The PDK used here is ASAP7 with modified .lib files: the timing, capacitance and power values were changed, while the .lef, .gds and wire RC files are unchanged. All results below are for the modified .lib, and differ from what the original PDK gives.

$ cat src/rtl/tdm_demux.sv
// TDM demultiplexer: locks onto frame_sync and steers slot words to per-channel registers.
// Define TDM_DEMUX_FRAME_BUF_EN to publish whole frames at once from a shadow buffer.
module tdm_demux #(
  parameter int NUM_CH = 4,
  parameter int DATA_W = 8
) (
  input  logic                     clk,
  input  logic                     rst_n,
  input  logic [DATA_W-1:0]        din,
  input  logic                     din_valid,
  input  logic                     frame_sync,
  output logic [NUM_CH*DATA_W-1:0] ch_data,
  output logic [NUM_CH-1:0]        ch_valid,
  output logic                     frame_done,
  output logic                     locked,
  output logic                     sync_err
);

  localparam int CNT_W = $clog2(NUM_CH);
  localparam logic [CNT_W-1:0] ZERO_CNT  = {CNT_W{1'b0}};
  localparam logic [CNT_W-1:0] ONE_CNT   = CNT_W'(1);
  localparam logic [CNT_W-1:0] LAST_SLOT = CNT_W'(NUM_CH - 1);

  typedef enum logic {
    HUNT   = 1'b0,
    LOCKED = 1'b1
  } state_t;

  state_t                     state_r, state_s;
  logic [CNT_W-1:0]           cnt_r, cnt_s;
  logic                       cap_s;
  logic [CNT_W-1:0]           slot_s;
  logic                       err_s;
  logic                       last_s;
  logic [NUM_CH*DATA_W-1:0]   data_r;
  logic [NUM_CH-1:0]          valid_r;
  logic                       frame_done_r;
  logic                       sync_err_r;
  logic                       locked_r;

  // Framing FSM: decides whether this beat is captured, into which slot, and any error.
  always_comb begin
    state_s = state_r;
    cnt_s   = cnt_r;
    cap_s   = 1'b0;
    slot_s  = ZERO_CNT;
    err_s   = 1'b0;
    last_s  = 1'b0;
    case (state_r)
      HUNT: begin
        if (din_valid && frame_sync) begin
          cap_s   = 1'b1;
          slot_s  = ZERO_CNT;
          state_s = LOCKED;
          cnt_s   = ONE_CNT;
        end else begin
          state_s = HUNT;
        end
      end
      LOCKED: begin
        if (!din_valid) begin
          state_s = LOCKED;
        end else if (frame_sync && (cnt_r != ZERO_CNT)) begin
          // Early sync: restart the frame on this beat rather than dropping lock.
          err_s  = 1'b1;
          cap_s  = 1'b1;
          slot_s = ZERO_CNT;
          cnt_s  = ONE_CNT;
        end else if (!frame_sync && (cnt_r == ZERO_CNT)) begin
          err_s   = 1'b1;
          state_s = HUNT;
          cnt_s   = ZERO_CNT;
        end else begin
          cap_s  = 1'b1;
          slot_s = cnt_r;
          last_s = (cnt_r == LAST_SLOT);
          if (cnt_r == LAST_SLOT) begin
            cnt_s = ZERO_CNT;
          end else begin
            cnt_s = cnt_r + ONE_CNT;
          end
        end
      end
      default: begin
        state_s = HUNT;
        cnt_s   = ZERO_CNT;
      end
    endcase
  end

  // FSM state and slot counter.
  always_ff @(posedge clk or negedge rst_n) begin
    if (!rst_n) begin
      state_r <= HUNT;
      cnt_r   <= ZERO_CNT;
    end else begin
      state_r <= state_s;
      cnt_r   <= cnt_s;
    end
  end

  // Status pulses and lock indication.
  always_ff @(posedge clk or negedge rst_n) begin
    if (!rst_n) begin
      frame_done_r <= 1'b0;
      sync_err_r   <= 1'b0;
      locked_r     <= 1'b0;
    end else begin
      frame_done_r <= cap_s && last_s;
      sync_err_r   <= err_s;
      locked_r     <= (state_s == LOCKED);
    end
  end

`ifdef TDM_DEMUX_FRAME_BUF_EN
  logic [NUM_CH*DATA_W-1:0] shadow_r;
  logic [NUM_CH*DATA_W-1:0] frame_s;

  // Completed frame: buffered slots plus the final word arriving this beat.
  always_comb begin
    frame_s = shadow_r;
    frame_s[int'(LAST_SLOT)*DATA_W +: DATA_W] = din;
  end

  // Shadow buffer accumulates the frame in progress.
  always_ff @(posedge clk or negedge rst_n) begin
    if (!rst_n) begin
      shadow_r <= {(NUM_CH*DATA_W){1'b0}};
    end else if (cap_s) begin
      shadow_r[int'(slot_s)*DATA_W +: DATA_W] <= din;
    end else begin
      shadow_r <= shadow_r;
    end
  end

  // Publish all channels together only when a frame completes cleanly.
  always_ff @(posedge clk or negedge rst_n) begin
    if (!rst_n) begin
      data_r  <= {(NUM_CH*DATA_W){1'b0}};
      valid_r <= {NUM_CH{1'b0}};
    end else if (cap_s && last_s) begin
      data_r  <= frame_s;
      valid_r <= {NUM_CH{1'b1}};
    end else begin
      valid_r <= {NUM_CH{1'b0}};
    end
  end
`else
  // Per-slot update: only the captured channel changes.
  always_ff @(posedge clk or negedge rst_n) begin
    if (!rst_n) begin
      data_r  <= {(NUM_CH*DATA_W){1'b0}};
      valid_r <= {NUM_CH{1'b0}};
    end else if (cap_s) begin
      data_r[int'(slot_s)*DATA_W +: DATA_W] <= din;
      valid_r <= {{(NUM_CH-1){1'b0}}, 1'b1} << slot_s;
    end else begin
      valid_r <= {NUM_CH{1'b0}};
    end
  end
`endif

  assign ch_data    = data_r;
  assign ch_valid   = valid_r;
  assign frame_done = frame_done_r;
  assign sync_err   = sync_err_r;
  assign locked     = locked_r;

endmodule

$ cat config.mk
export PLATFORM = asap7
export DESIGN_NAME = tdm_demux
export DESIGN_NICKNAME = d
export VERILOG_FILES = /design/src/rtl/tdm_demux.sv
export SDC_FILE = /design/constraint.sdc
export NUM_CORES = 1
export LEC_CHECK = 0
export ABC_CLOCK_PERIOD_IN_PS = 300
export BUFFER_PORTS_ARGS = -buffer_cell BUFx2_ASAP7_75t_R
export CAP_MARGIN = 10
export CORE_ASPECT_RATIO = 1.2
export CORE_UTILIZATION = 53
export CORNER = TC
export DETAILED_ROUTE_END_ITERATION = 6
export PLACE_DENSITY = 0.81
export SLEW_MARGIN = 40
export SYNTH_ARGS = -nofsm -noshare
export SYNTH_HDL_FRONTEND = slang
export SYNTH_SLANG_ARGS = --single-unit
export TC_NLDM_LIB_FILES = /design/modified/asap7sc7p5t_AO_RVT_TT_nldm_211120.lib /design/modified/asap7sc7p5t_INVBUF_RVT_TT_nldm_220122.lib /design/modified/asap7sc7p5t_OA_RVT_TT_nldm_211120.lib /design/modified/asap7sc7p5t_SIMPLE_RVT_TT_nldm_211120.lib /design/modified/asap7sc7p5t_SEQ_RVT_TT_nldm_220123.lib
$ cat constraint.sdc
# times in ps, capacitances in fF
create_clock -name clk -period 300 [get_ports clk]
set_input_delay 30 -clock clk [delete_from_list [all_inputs] [get_ports clk]]
set_output_delay 30 -clock clk [all_outputs]
set_load 10 [all_outputs]
$ cat asap7_excerpts/config.mk
# Excerpt of asap7/config.mk
# A value set with ?= is a default, which the design's own settings replace.
export DONT_USE_CELLS          = *x1p*_ASAP7* *xp*_ASAP7*
export DONT_USE_CELLS          += SDF* ICG*
export MIN_ROUTING_LAYER       ?= M2
export MIN_CLK_ROUTING_LAYER   ?= M4
export MAX_ROUTING_LAYER       ?= M7
$ cat asap7_excerpts/tech.lef
# Excerpt of asap7/lef/asap7_tech_1x_201209.lef
LAYER M1
  TYPE ROUTING ;
  DIRECTION VERTICAL ;
  PITCH 0.036 ;
  WIDTH 0.018 ;
END M1
LAYER M2
  TYPE ROUTING ;
  DIRECTION HORIZONTAL ;
  WIDTH 0.018 ;
  PITCH 0.045 0.036 ;
END M2
LAYER M3
  TYPE ROUTING ;
  DIRECTION VERTICAL ;
  PITCH 0.036 ;
  WIDTH 0.018 ;
END M3
LAYER M4
  TYPE ROUTING ;
  DIRECTION HORIZONTAL ;
  PITCH 0.048 ;
  WIDTH 0.024 ;
END M4
LAYER M5
  TYPE ROUTING ;
  DIRECTION VERTICAL ;
  PITCH 0.048 ;
  WIDTH 0.024 ;
END M5
LAYER M6
  TYPE ROUTING ;
  DIRECTION HORIZONTAL ;
  PITCH 0.064 ;
  WIDTH 0.032 ;
END M6
LAYER M7
  TYPE ROUTING ;
  DIRECTION VERTICAL ;
  PITCH 0.064 ;
  WIDTH 0.032 ;
  TYPE ROUTING ;
  DIRECTION VERTICAL ;
END M7
# Excerpt of asap7/lef/asap7sc7p5t_28_R_1x_220121a.lef
SITE asap7sc7p5t
  CLASS CORE ;
  SIZE 0.054 BY 0.270 ;
END asap7sc7p5t
$ cat asap7_excerpts/setRC.tcl
# Excerpt of asap7/setRC.tcl
# Resistance in kohm and capacitance in fF, per um of wire. Final timing uses extracted values instead.
set_layer_rc -layer M2 -resistance 4.62311E-02 -capacitance 1.84542E-01
set_layer_rc -layer M3 -resistance 3.63251E-02 -capacitance 1.53955E-01
set_layer_rc -layer M4 -resistance 2.03083E-02 -capacitance 1.89434E-01
set_layer_rc -layer M5 -resistance 1.93005E-02 -capacitance 1.71593E-01
set_layer_rc -layer M6 -resistance 1.18619E-02 -capacitance 1.76146E-01
set_layer_rc -layer M7 -resistance 1.25311E-02 -capacitance 1.47030E-01
set_wire_rc -signal -resistance 3.23151E-02 -capacitance 1.73323E-01
set_wire_rc -clock -resistance 5.13971E-02 -capacitance 1.44549E-01
$ cat asap7_excerpts/modified/cells.lib
/* Modified .lib (not the original ASAP7 values) */
/* An excerpt, not the whole library; the values are the modified ones that the flow read. Cells:
   for some kinds of gate, the type with the most total area after synthesis of run 1. Some cells of
   the worst setup path after layout of run 1 are included. Delay tables are given for some arcs of
   that path, cut to the rows and columns near its slews and loads. Of an arc's conditions, only
   those that set its delay on the path are kept. Further tables are examples, with their first few
   index points only. All files have the units and conditions of the first. Other cells, attributes
   and tables are omitted. */
/* /design/modified/asap7sc7p5t_AO_RVT_TT_nldm_211120.lib (modified) */
library (asap7sc7p5t_AO_RVT_TT_nldm_211120) {
  delay_model : table_lookup;
  capacitive_load_unit (1,ff);
  leakage_power_unit : "1pW";
  time_unit : "1ps";
  voltage_unit : "1V";
  nom_voltage : 0.7;
  lu_table_template (delay_template_7x7_x1) {
    variable_1 : input_net_transition;
    variable_2 : total_output_net_capacitance;
  }
  power_lut_template (power_template_7x7_x1) {
    variable_1 : input_transition_time;
    variable_2 : total_output_net_capacitance;
  }
  cell (AO21x2_ASAP7_75t_R) {
    area : 0.10206;
    leakage_power () {
      value : 181.686;
    }
    pin (Y) {
      direction : output;
      function : "(A1 * A2) + (B)";
      max_capacitance : 92.16;
      timing () {
        related_pin : "B";
        timing_sense : positive_unate;
        timing_type : combinational;
        when : "(!A1 * A2)";
        cell_fall (delay_template_7x7_x1) {
          index_1 ("5, 10, 20");
          index_2 ("1.44, 2.88");
          values ( \
            "34.249, 38.9526", \
            "35.9498, 40.6517", \
            "39.4057, 44.14" \
          );
        }
      }
      internal_power () {
        related_pin : "B";
        when : "(!A1 * !A2)";
        rise_power (power_template_7x7_x1) {
          index_1 ("5, 10");
          index_2 ("1.44, 2.88");
          values ( \
            "0.126748, 0.133057", \
            "0.124045, 0.130059" \
          );
        }
      }
    }
    pin (A1) {
      direction : input;
      capacitance : 0.484015;
    }
    pin (A2) {
      direction : input;
      capacitance : 0.497466;
    }
    pin (B) {
      direction : input;
      capacitance : 0.498028;
    }
  }
}
/* /design/modified/asap7sc7p5t_INVBUF_RVT_TT_nldm_220122.lib (modified) */
library (asap7sc7p5t_INVBUF_RVT_TT_nldm_211120) {
  lu_table_template (delay_template_7x7_x1) {
    variable_1 : input_net_transition;
    variable_2 : total_output_net_capacitance;
  }
  cell (BUFx6f_ASAP7_75t_R) {
    area : 0.1458;
    leakage_power () {
      value : 658.928;
    }
    pin (Y) {
      direction : output;
      function : "A";
      max_capacitance : 184.32;
      timing () {
        related_pin : "A";
        timing_sense : positive_unate;
        timing_type : combinational;
        cell_rise (delay_template_7x7_x1) {
          index_1 ("5, 10");
          index_2 ("2.88, 5.76");
          values ( \
            "16.3047, 18.9925", \
            "18.2261, 20.9084" \
          );
        }
      }
    }
    pin (A) {
      direction : input;
      capacitance : 1.03447;
    }
  }
  cell (INVx1_ASAP7_75t_R) {
    area : 0.04374;
    leakage_power () {
      value : 62.4137;
    }
    pin (Y) {
      direction : output;
      function : "!A";
      max_capacitance : 46.08;
      timing () {
        related_pin : "A";
        timing_sense : negative_unate;
        timing_type : combinational;
        cell_rise (delay_template_7x7_x1) {
          index_1 ("5, 10");
          index_2 ("0.72, 1.44, 2.88");
          values ( \
            "7.25251, 10.3333, 16.3543", \
            "9.13433, 12.1967, 18.1785" \
          );
        }
      }
    }
    pin (A) {
      direction : input;
      capacitance : 0.68812;
    }
  }
}
/* /design/modified/asap7sc7p5t_OA_RVT_TT_nldm_211120.lib (modified) */
library (asap7sc7p5t_OA_RVT_TT_nldm_211120) {
  lu_table_template (delay_template_7x7_x1) {
    variable_1 : input_net_transition;
    variable_2 : total_output_net_capacitance;
  }
  cell (OA21x2_ASAP7_75t_R) {
    area : 0.10206;
    leakage_power () {
      value : 252.507;
    }
    pin (Y) {
      direction : output;
      function : "(A1 * B) + (A2 * B)";
      max_capacitance : 92.16;
      timing () {
        related_pin : "A1";
        timing_sense : positive_unate;
        timing_type : combinational;
        cell_rise (delay_template_7x7_x1) {
          index_1 ("5, 10");
          index_2 ("1.44, 2.88, 5.76");
          values ( \
            "29.0282, 34.1035, 42.9126", \
            "31.1212, 36.1931, 44.9913" \
          );
        }
      }
    }
    pin (A1) {
      direction : input;
      capacitance : 0.549137;
    }
    pin (A2) {
      direction : input;
      capacitance : 0.579042;
    }
    pin (B) {
      direction : input;
      capacitance : 0.566927;
    }
  }
}
/* /design/modified/asap7sc7p5t_SIMPLE_RVT_TT_nldm_211120.lib (modified) */
library (asap7sc7p5t_SIMPLE_RVT_TT_nldm_211120) {
  lu_table_template (delay_template_7x7_x1) {
    variable_1 : input_net_transition;
    variable_2 : total_output_net_capacitance;
  }
  power_lut_template (power_template_7x7_x1) {
    variable_1 : input_transition_time;
    variable_2 : total_output_net_capacitance;
  }
  cell (AND2x2_ASAP7_75t_R) {
    area : 0.08748;
    leakage_power () {
      value : 154.28;
    }
    pin (Y) {
      direction : output;
      function : "(A * B)";
      max_capacitance : 92.16;
      timing () {
        related_pin : "B";
        timing_sense : positive_unate;
        timing_type : combinational;
        cell_fall (delay_template_7x7_x1) {
          index_1 ("40, 80");
          index_2 ("1.44, 2.88");
          values ( \
            "52.1071, 57.5129", \
            "67.4844, 73.2434" \
          );
        }
      }
      internal_power () {
        related_pin : "B";
        rise_power (power_template_7x7_x1) {
          index_1 ("5, 10");
          index_2 ("1.44, 2.88");
          values ( \
            "0.150583, 0.157401", \
            "0.147675, 0.154417" \
          );
        }
      }
    }
    pin (A) {
      direction : input;
      capacitance : 0.526825;
    }
    pin (B) {
      direction : input;
      capacitance : 0.573691;
    }
  }
  cell (NAND2x1_ASAP7_75t_R) {
    area : 0.08748;
    leakage_power () {
      value : 80.2872;
    }
    pin (Y) {
      direction : output;
      function : "(!A) + (!B)";
      max_capacitance : 46.08;
      timing () {
        related_pin : "A";
        timing_sense : negative_unate;
        timing_type : combinational;
        cell_rise (delay_template_7x7_x1) {
          index_1 ("5, 10");
          index_2 ("0.72, 1.44");
          values ( \
            "10.5846, 13.6081", \
            "12.3343, 15.4571" \
          );
        }
      }
    }
    pin (A) {
      direction : input;
      capacitance : 0.782245;
    }
    pin (B) {
      direction : input;
      capacitance : 0.782361;
    }
  }
  cell (NOR2x1_ASAP7_75t_R) {
    area : 0.08748;
    leakage_power () {
      value : 70.574;
    }
    pin (Y) {
      direction : output;
      function : "(!A * !B)";
      max_capacitance : 46.08;
      timing () {
        related_pin : "A";
        timing_sense : negative_unate;
        timing_type : combinational;
        cell_rise (delay_template_7x7_x1) {
          index_1 ("5, 10");
          index_2 ("0.72, 1.44, 2.88");
          values ( \
            "11.8701, 15.4584, 22.5274", \
            "13.7931, 17.4097, 24.5155" \
          );
        }
      }
    }
    pin (A) {
      direction : input;
      capacitance : 0.911238;
    }
    pin (B) {
      direction : input;
      capacitance : 0.925634;
    }
  }
  cell (OR5x1_ASAP7_75t_R) {
    area : 0.11664;
    leakage_power () {
      value : 106.014;
    }
    pin (Y) {
      direction : output;
      function : "(A) + (B) + (C) + (D) + (E)";
      max_capacitance : 46.08;
    }
    pin (A) {
      direction : input;
      capacitance : 0.537327;
    }
    pin (B) {
      direction : input;
      capacitance : 0.488454;
    }
    pin (C) {
      direction : input;
      capacitance : 0.486726;
    }
    pin (D) {
      direction : input;
      capacitance : 0.487381;
    }
    pin (E) {
      direction : input;
      capacitance : 0.526182;
    }
  }
  cell (OR5x2_ASAP7_75t_R) {
    area : 0.13122;
    pin (Y) {
      direction : output;
      function : "(A) + (B) + (C) + (D) + (E)";
      max_capacitance : 92.16;
      timing () {
        related_pin : "E";
        timing_sense : positive_unate;
        timing_type : combinational;
        cell_fall (delay_template_7x7_x1) {
          index_1 ("40, 80, 160");
          index_2 ("5.76, 11.52");
          values ( \
            "88.7985, 104.084", \
            "95.1224, 110.44", \
            "103.917, 119.556" \
          );
        }
      }
    }
    pin (A) {
      direction : input;
      capacitance : 0.537789;
    }
    pin (B) {
      direction : input;
      capacitance : 0.488257;
    }
    pin (C) {
      direction : input;
      capacitance : 0.486339;
    }
    pin (D) {
      direction : input;
      capacitance : 0.487918;
    }
    pin (E) {
      direction : input;
      capacitance : 0.526441;
    }
  }
  cell (TIEHIx1_ASAP7_75t_R) {
    area : 0.04374;
    leakage_power () {
      value : 1.20126;
    }
    pin (H) {
      direction : output;
      function : "1";
    }
  }
  cell (XNOR2x2_ASAP7_75t_R) {
    area : 0.16038;
    leakage_power () {
      value : 217.614;
    }
    pin (Y) {
      direction : output;
      function : "(A * B) + (!A * !B)";
      max_capacitance : 92.16;
      timing () {
        related_pin : "A";
        timing_sense : positive_unate;
        timing_type : combinational;
        when : "B";
        cell_rise (delay_template_7x7_x1) {
          index_1 ("5, 10, 20");
          index_2 ("1.44, 2.88");
          values ( \
            "29.2708, 34.2107", \
            "30.8141, 35.7533", \
            "33.8191, 38.7419" \
          );
        }
      }
    }
    pin (A) {
      direction : input;
      capacitance : 0.81703;
    }
    pin (B) {
      direction : input;
      capacitance : 0.789892;
    }
  }
}
/* /design/modified/asap7sc7p5t_SEQ_RVT_TT_nldm_220123.lib (modified) */
library (asap7sc7p5t_SEQ_RVT_TT_nldm_220123) {
  lu_table_template (delay_template_7x7) {
    variable_1 : input_net_transition;
    variable_2 : total_output_net_capacitance;
  }
  power_lut_template (passive_power_template_7x1) {
    variable_1 : input_transition_time;
  }
  cell (DFFASRHQNx1_ASAP7_75t_R) {
    area : 0.37908;
    leakage_power () {
      value : 429.947;
    }
    pin (QN) {
      direction : output;
      function : "IQN";
      max_capacitance : 46.08;
      timing () {
        related_pin : "CLK";
        timing_sense : non_unate;
        timing_type : rising_edge;
        cell_fall (delay_template_7x7) {
          index_1 ("20, 40, 80");
          index_2 ("2.88, 5.76");
          values ( \
            "88.2136, 104.6", \
            "95.1282, 111.519", \
            "105.158, 121.553" \
          );
        }
      }
    }
    pin (CLK) {
      direction : input;
      capacitance : 0.439754;
      internal_power () {
        when : "(!D * !RESETN * !SETN * !QN)";
        rise_power (passive_power_template_7x1) {
          index_1 ("5, 10, 20");
          values ( \
            "0.19492, 0.192799, 0.189236" \
          );
        }
      }
    }
    pin (D) {
      direction : input;
      capacitance : 0.533595;
    }
    pin (RESETN) {
      direction : input;
      capacitance : 0.7028;
    }
    pin (SETN) {
      direction : input;
      capacitance : 1.02548;
    }
    ff (IQN,IQNN) {
      clear : "!SETN";
      clocked_on : "CLK";
      next_state : "!D";
      preset : "!RESETN";
    }
  }
}
The following results are with the modified .lib, not the original.
==> The excerpt's cells in the synthesized netlist of run 1 <==
{ "synth_cell_usage": {"columns": ["cell", "count", "total_area_um2"], "rows": [
  ["DFFASRHQNx1", 40, 15.163],
  ["AO21x2", 22, 2.245],
  ["AND2x2", 23, 2.012],
  ["INVx1", 41, 1.793],
  ["BUFx6f", 3, 0.437],
  ["OA21x2", 4, 0.408],
  ["OR5x1", 3, 0.350],
  ["NAND2x1", 3, 0.262],
  ["XNOR2x2", 1, 0.160],
  ["NOR2x1", 1, 0.087],
  ["TIEHIx1", 1, 0.044],
  ["other types (6)", 30, 2.493],
  ["total", 172, 25.457]
]} }

==> Cell delays on the worst setup path of the routed design of run 1 <==
With extracted wires. A load is pins plus wire; the timer also models wire resistance, so a delay can differ from the table's value at that load.
{ "layout_launch": {"path_type": "flip-flop to flip-flop", "launch_clock_arrival_ps": 56.4} }
{ "layout_path_arcs": {"columns": ["cell", "pins", "edges", "wire_delay_in_ps", "in_slew_ps", "fanout", "output_load_fF", "cell_delay_ps"], "rows": [
  ["DFFASRHQNx1", "CLK -> QN", "rise -> fall", 0.0, 36.0, 5, 4.02, 100.0],
  ["OR5x2", "E -> Y", "fall -> fall", 0.4, 57.7, 10, 8.35, 98.2],
  ["AND2x2", "B -> Y", "fall -> fall", 0.7, 55.4, 1, 0.92, 56.0],
  ["AO21x2", "B -> Y", "fall -> fall", 0.1, 16.5, 1, 0.70, 35.7]
]} }
{ "layout_path_end": {"arrival_time_ps": 347.5, "t_required_ps": 353.6, "setup_slack_ps": 6.1} }

The following results are with the modified .lib, not the original.
==> metrics, run 1 <==
Port Buf Inserts 50; H-tree depth 2; io pins 51; Core ar. 45.66 um^2; critical-path maximum fanout 10; crit end category flip-flop; Synth area leaders DFFASRHQNx1 60%, AO21x2 8.8%, AND2x2 7.9%, INVx1 7.0%, AO21x1 3.4%; DRC errors left 0; Slew Limit Headroom 76.20%; Mean Syn Cell Area 0.1480 um^2; post-synth top area cell DFFASRHQNx1; Placed Area 31.81 um^2; antenna cell count 0; routed length per instance 1.421 um; power per cell area 18360 nW/um^2; Synth top area share 59.56%; Critical Path RT 354 ps; Die H 9.591 um; synthesis-stage register bit count 40; Max VDD drop 0.003250 V; Worst Path Class, Setup flip-flop to flip-flop; Compound-Gate Fraction of Synth Area 14.32%; Overall Power 0.6194 mW; post-synthesis xor/xnor area fraction 0.6300%; initial core utilization 55.75%; M3 Wirelength 232 um; DP Wirelength 364.2 um; library cells used by synthesis 17; clk slew on worst S/H paths 36 ps; FMAX 3.403 GHz; root buffer cell BUFx2; Syn-to-layout area delta 32.53%; post-synthesis adder-cell area fraction 0%; nets@finish 287; Setup-failing EPs final 0; Die X 8.326 um; Final Max Slew Viols 0; area share of and/or/nand/nor cells after synthesis 14.78%; Synth Warn # 1; main combinational cell family by area after synthesis simple AND/OR/NAND/NOR gates; GRT Total Usage 7.606%; worst min path class input port to flip-flop; Core Util, Final 73.88%; clock buffer depth 2; GR Overflow Total 0; Sink Count 40; Least-Margin Pin Slew 76.15 ps; Final Hold Fails 0; Setup crit start kind flip-flop; share of post-route cells with drive strength above 1 47.46%; DP Worst Slack -4.569 ps; outcome completed; first-pass GRT wire length 747 um; First DRT Iteration DRCs 20; Hold Slack 4.514 ps; Design Area, Final 33.74 um^2; final antenna-violating net count 0; post-synthesis sequential area ratio 59.56%; final worst-path cycle share 97.95%; RSZ-0062 raised after global routing yes; vias in the first global route 1666; via/cell ratio 5.252; Layout Skew 4.539 ps; Clock Latency Late Sink 57 ps; Lkg Pwr 30.00 nW; Non-Filler Instances 330; placed cell count 310; drt total wl 469 um; via count 1733; CTS tree done; Tmin final 293.9 ps; CP arrival 347 ps; TritonCTS Buffers 5; setup ws final 6.148 ps; Routability Congestion 0.4959; M4 wire length 51 um; die area 79.85 um^2; max-cap violation count 0; Setup TNS 0 ps; Post-Syn Area 25.46 um^2; largest net degree at the start of global routing 41; length of routed wiring on M2 153 um; TritonRoute pass-1 iters 3; post-synthesis cell count 172; row count 27
[cell families after synthesis]
group | Yosys count
buffers and inverters | 51
DFF | 40
other | 1
and+or+nand+nor | 42
xor gates and xnor gates | 1
AOI/OAI and AO/OA | 37
[placed cells by master, fill, tap and decap left out]
cell	n
BUFx3	3
NOR2x1	1
OR5x2	3
AND3x1	9
TIEHIx1	40
INVx1	41
DFFASRHQNx1	40
NAND2x1	3
AO21x2	22
XNOR2x2	1
BUFx2	65
OAI21x1	1
OR2x2	3
BUFx12	1
BUFx12f	1
BUFx4f	1
INVx2	4
OA21x2	4
AO21x1	10
AND2x2	23
[timing repair]
action	4_1_cts	5_1_grt
gates resized for setup	3	0
endpoints found under the setup margin	24	9
setup buffers	0	2
hold endpoints to repair	40	19
hold buffers	1	7
[cell type report]
class / count / area, um^2
Sequential cell: 40 / 15.16
Inverter: 45 / 2.027
Multi-Input combinational cell: 80 / 7.611
Tie cell: 40 / 1.750
Timing Repair Buffer: 63 / 4.986
Tap cell: 54 / 1.575
Fill cell: 228 / 11.93
Clock buffer: 8 / 0.6269
[flip-flops by register name, summed over array words and instances, names as in the netlist]
name and cells:
ch_data 32, frame_done 1, locked 1, cnt_r 2
ch_valid 3, sync_err 1
[worst max-delay path, cell delays in order, from the launching register on]
cell,delay (ps)
DFFASRHQNx1,100
OR5x2,98
AND2x2,56
AO21x2,36
[metal layers]
metal | up-vias | track usage (%) | part of all wire [%]
M3 | 119 | 15.18 | 49
M2 | 892 | 14.92 | 33
M6 | 0 | 0 | 0
M7 | - | 0 | 0
M5 | 0 | 4.280 | 6.6
M1 | 684 | - | -
M4 | 38 | 3.273 | 11
[Yosys cell counts]
| library cell | n |
|---|---|
| AO21x2 | 22 |
| XNOR2x2 | 1 |
| TIEHIx1 | 1 |
| INVx1 | 41 |
| OR2x2 | 3 |
| AND2x2 | 23 |
| DFFASRHQNx1 | 40 |
| OR5x1 | 3 |
| INVx2 | 4 |
| BUFx6f | 3 |
| AND3x1 | 9 |
| OA21x2 | 4 |
| NOR2x1 | 1 |
| BUFx2 | 3 |
| OAI21x1 | 1 |
| AO21x1 | 10 |
| NAND2x1 | 3 |
[where the power goes]
part / leakage (nW) / total, mW / internal, mW / switching [mW]
combinational: 19.1 / 0.381 / 0.108 / 0.273
sequential: 9.94 / 0.172 / 0.153 / 0.0193
clock: 0.988 / 0.0659 / 0.0209 / 0.0450
[final timing paths]
kind | endpoint | slack, ps | cells past startpoint | start
worst min-delay path | ch_data[30] | 5 | 2 | din[6]
worst min register to register | locked | 86 | 1 | locked
worst max register to register | ch_data[9] | 6 | 3 | locked
max in group asynchronous | ch_valid[2] | 197 | 6 | rst_n
min in group asynchronous | ch_data[0] | 8 | 4 | rst_n
worst max-delay path | ch_data[9] | 6 | 3 | locked
(Power assumes the default switching activity.)
==> run 2, diff against run 1 <==
BUFFER_PORTS_ARGS = -buffer_cell BUFx4_ASAP7_75t_R   (was -buffer_cell BUFx2_ASAP7_75t_R)
The following results are with the modified .lib, not the original.
==> run 2 against run 1 <==
  * Worst setup slack got worse by 1.1 ps
  * Final cell count decreased by 0.91%
  * Global-route usage increased by 0.074 points
  * Non-clock buffer count decreased by 3
  * Clock power about the same
  * Die area unchanged
  * Combinational power increased by 6.8%
  * Register-to-register slack about the same
  * Via count increased by 4.2%
  * Count of clock-buffer cells in the layout unchanged
  * Hold slack improved by 3.2 ps
  * Sequential share of layout area decreased by 1.6 points
==> metrics, run 2 (synthesis gave the netlist of run 1 again) <==
worst flop-to-flop path endpoint ch_data[15]; nets@finish 284; Slew Limit Headroom 80.69%; critical path's largest stage delay 94 ps; Worst Path Class, Setup flip-flop to flip-flop; CP endpoint ch_data[15]; initial core utilization 55.75%; multi-input logic area 7.611 um^2; most common cell after layout, fill and taps aside BUFx4; Overall Power 0.6456 mW; Routability Congestion 0.4935; setup ws final 5.047 ps; TritonCTS Buffers 5; Critical Path RT 352 ps; clock buffer depth 2; FMAX 3.390 GHz; DP Worst Slack -4.704 ps; Max VDD drop 0.003659 V; vias in the first global route 1667; slowest CP cell DFFASRHQNx1; Design Area, Final 35.01 um^2; FF-to-FF path depth 4; Core ar. 45.66 um^2; outcome completed; CTS tree done; worst min path class input port to flip-flop; drt total wl 470 um; final worst-path cycle share 98.32%; internal power 0.3078 mW; Tmin final 295.0 ps; CP arrival 347 ps; largest net degree at the start of global routing 41; via count 1805; placed cell count 310; power per cell area 18440 nW/um^2; first-pass GRT wire length 758 um; final antenna-violating net count 0; Layout Skew 5.312 ps; clock power share 10.2%; CP startpoint cnt_r[1]; DRC errors left 0; net switching power 0.3378 mW; routed length per instance 1.437 um; antenna cell count 0; Setup TNS 0 ps; TritonRoute pass-1 iters 2; Hold Slack 7.708 ps; Placed Area 33.27 um^2; max-cap violation count 0; FF+latch area 15.16 um^2; die area 79.85 um^2; share of post-route cells with drive strength above 1 46.89%; Least-Margin Pin Slew 61.79 ps; Final Hold Fails 0; io pins 51; max reg flops 32; DP Wirelength 364.7 um; root buffer cell BUFx2; Sw Share 52.33%; Flop pwr share 26.8%; crit-path cells INVx1, OR5x2, AND2x2, AO21x2; Setup-failing EPs final 0; Clock Latency Late Sink 57 ps; Non-Filler Instances 327; Sink Count 40; H-tree depth 2; Final Max Slew Viols 0; clk slew on worst S/H paths 36 ps; crit end category flip-flop; combinational share of power 63.0%; GRT Total Usage 7.679%; Port Buf Inserts 50; Die H 9.591 um; row count 27; First DRT Iteration DRCs 5; Fill cells 221; critical-path maximum fanout 10; via/cell ratio 5.520; commonest cells after routing, fill and taps aside 50 x BUFx4, 41 x INVx1, 40 x DFFASRHQNx1, 40 x TIEHIx1, 23 x AND2x2; Die X 8.326 um; Core Util, Final 76.66%; R2R setup slack 5 ps; GR Overflow Total 0; R2R Path Start cnt_r[1]; Syn-to-layout area delta 37.51%; Setup crit start kind flip-flop; Lkg Pwr 34.62 nW
run 2: cell count changes in the layout (fill, tap and decap cells not counted):
cell | before | now
BUFx4 | 0 | 50
BUFx3 | 3 | 5
BUFx2 | 65 | 10
run 2: how the worst min path moves through the flow:
stage                     slack (ps)          end    from  cells past startpoint
after global placement            49   ch_data[0]   rst_n                      1
after CTS                          7  ch_data[16]  din[0]                      2
after global routing               4  ch_data[16]  din[0]                      2
final                              8  ch_data[16]  din[0]                      2
after floorplan                    4   ch_data[0]   rst_n                      0
after detailed placement          49   ch_data[0]   rst_n                      1
run 2: area by class of cell:
| cell class | instances | share of cell area [%] |
|---|---|---|
| Inverter | 45 | 5.789 |
| Tap cell | 54 | 4.498 |
| Clock buffer | 8 | 1.791 |
| Timing Repair Buffer | 60 | 17.87 |
| Multi-Input combinational cell | 80 | 21.74 |
| Tie cell | 40 | 4.998 |
| Sequential cell | 40 | 43.32 |
run 2: per-layer routing:
layer | wire length, um | GRT usage (%) | share of wire [%]
M3 | 237 | 16.04 | 50
M2 | 149 | 14.65 | 32
M7 | 0 | 0 | 0
M4 | 54 | 3.379 | 11
M6 | 0 | 0 | 0
M5 | 30 | 3.724 | 6.4
run 2: worst max-delay path: cells and delay by family, from the launching register on:
kind / cells / cell delay, ps
buffers and inverters: 1 / 19
and+or+nand+nor: 2 / 141
AOI/OAI and AO/OA: 1 / 36
DFF: 1 / 94
run 2: power groups by stage:
stage	combinational (mW)	sequential, mW	clock (mW)
after detailed placement	0.401	0.177	0
after global placement	0.399	0.176	0
after floorplan	0.315	0.174	0
after CTS	0.402	0.174	0.0669
final	0.407	0.173	0.0658
after global routing	0.420	0.175	0.0706
run 2: what timing repair did:
item,in CTS,in global routing
resized for setup,3,0
setup buffers,0,4
endpoints found under the hold margin,40,5
setup endpoints to repair,24,16
hold buffers,2,1
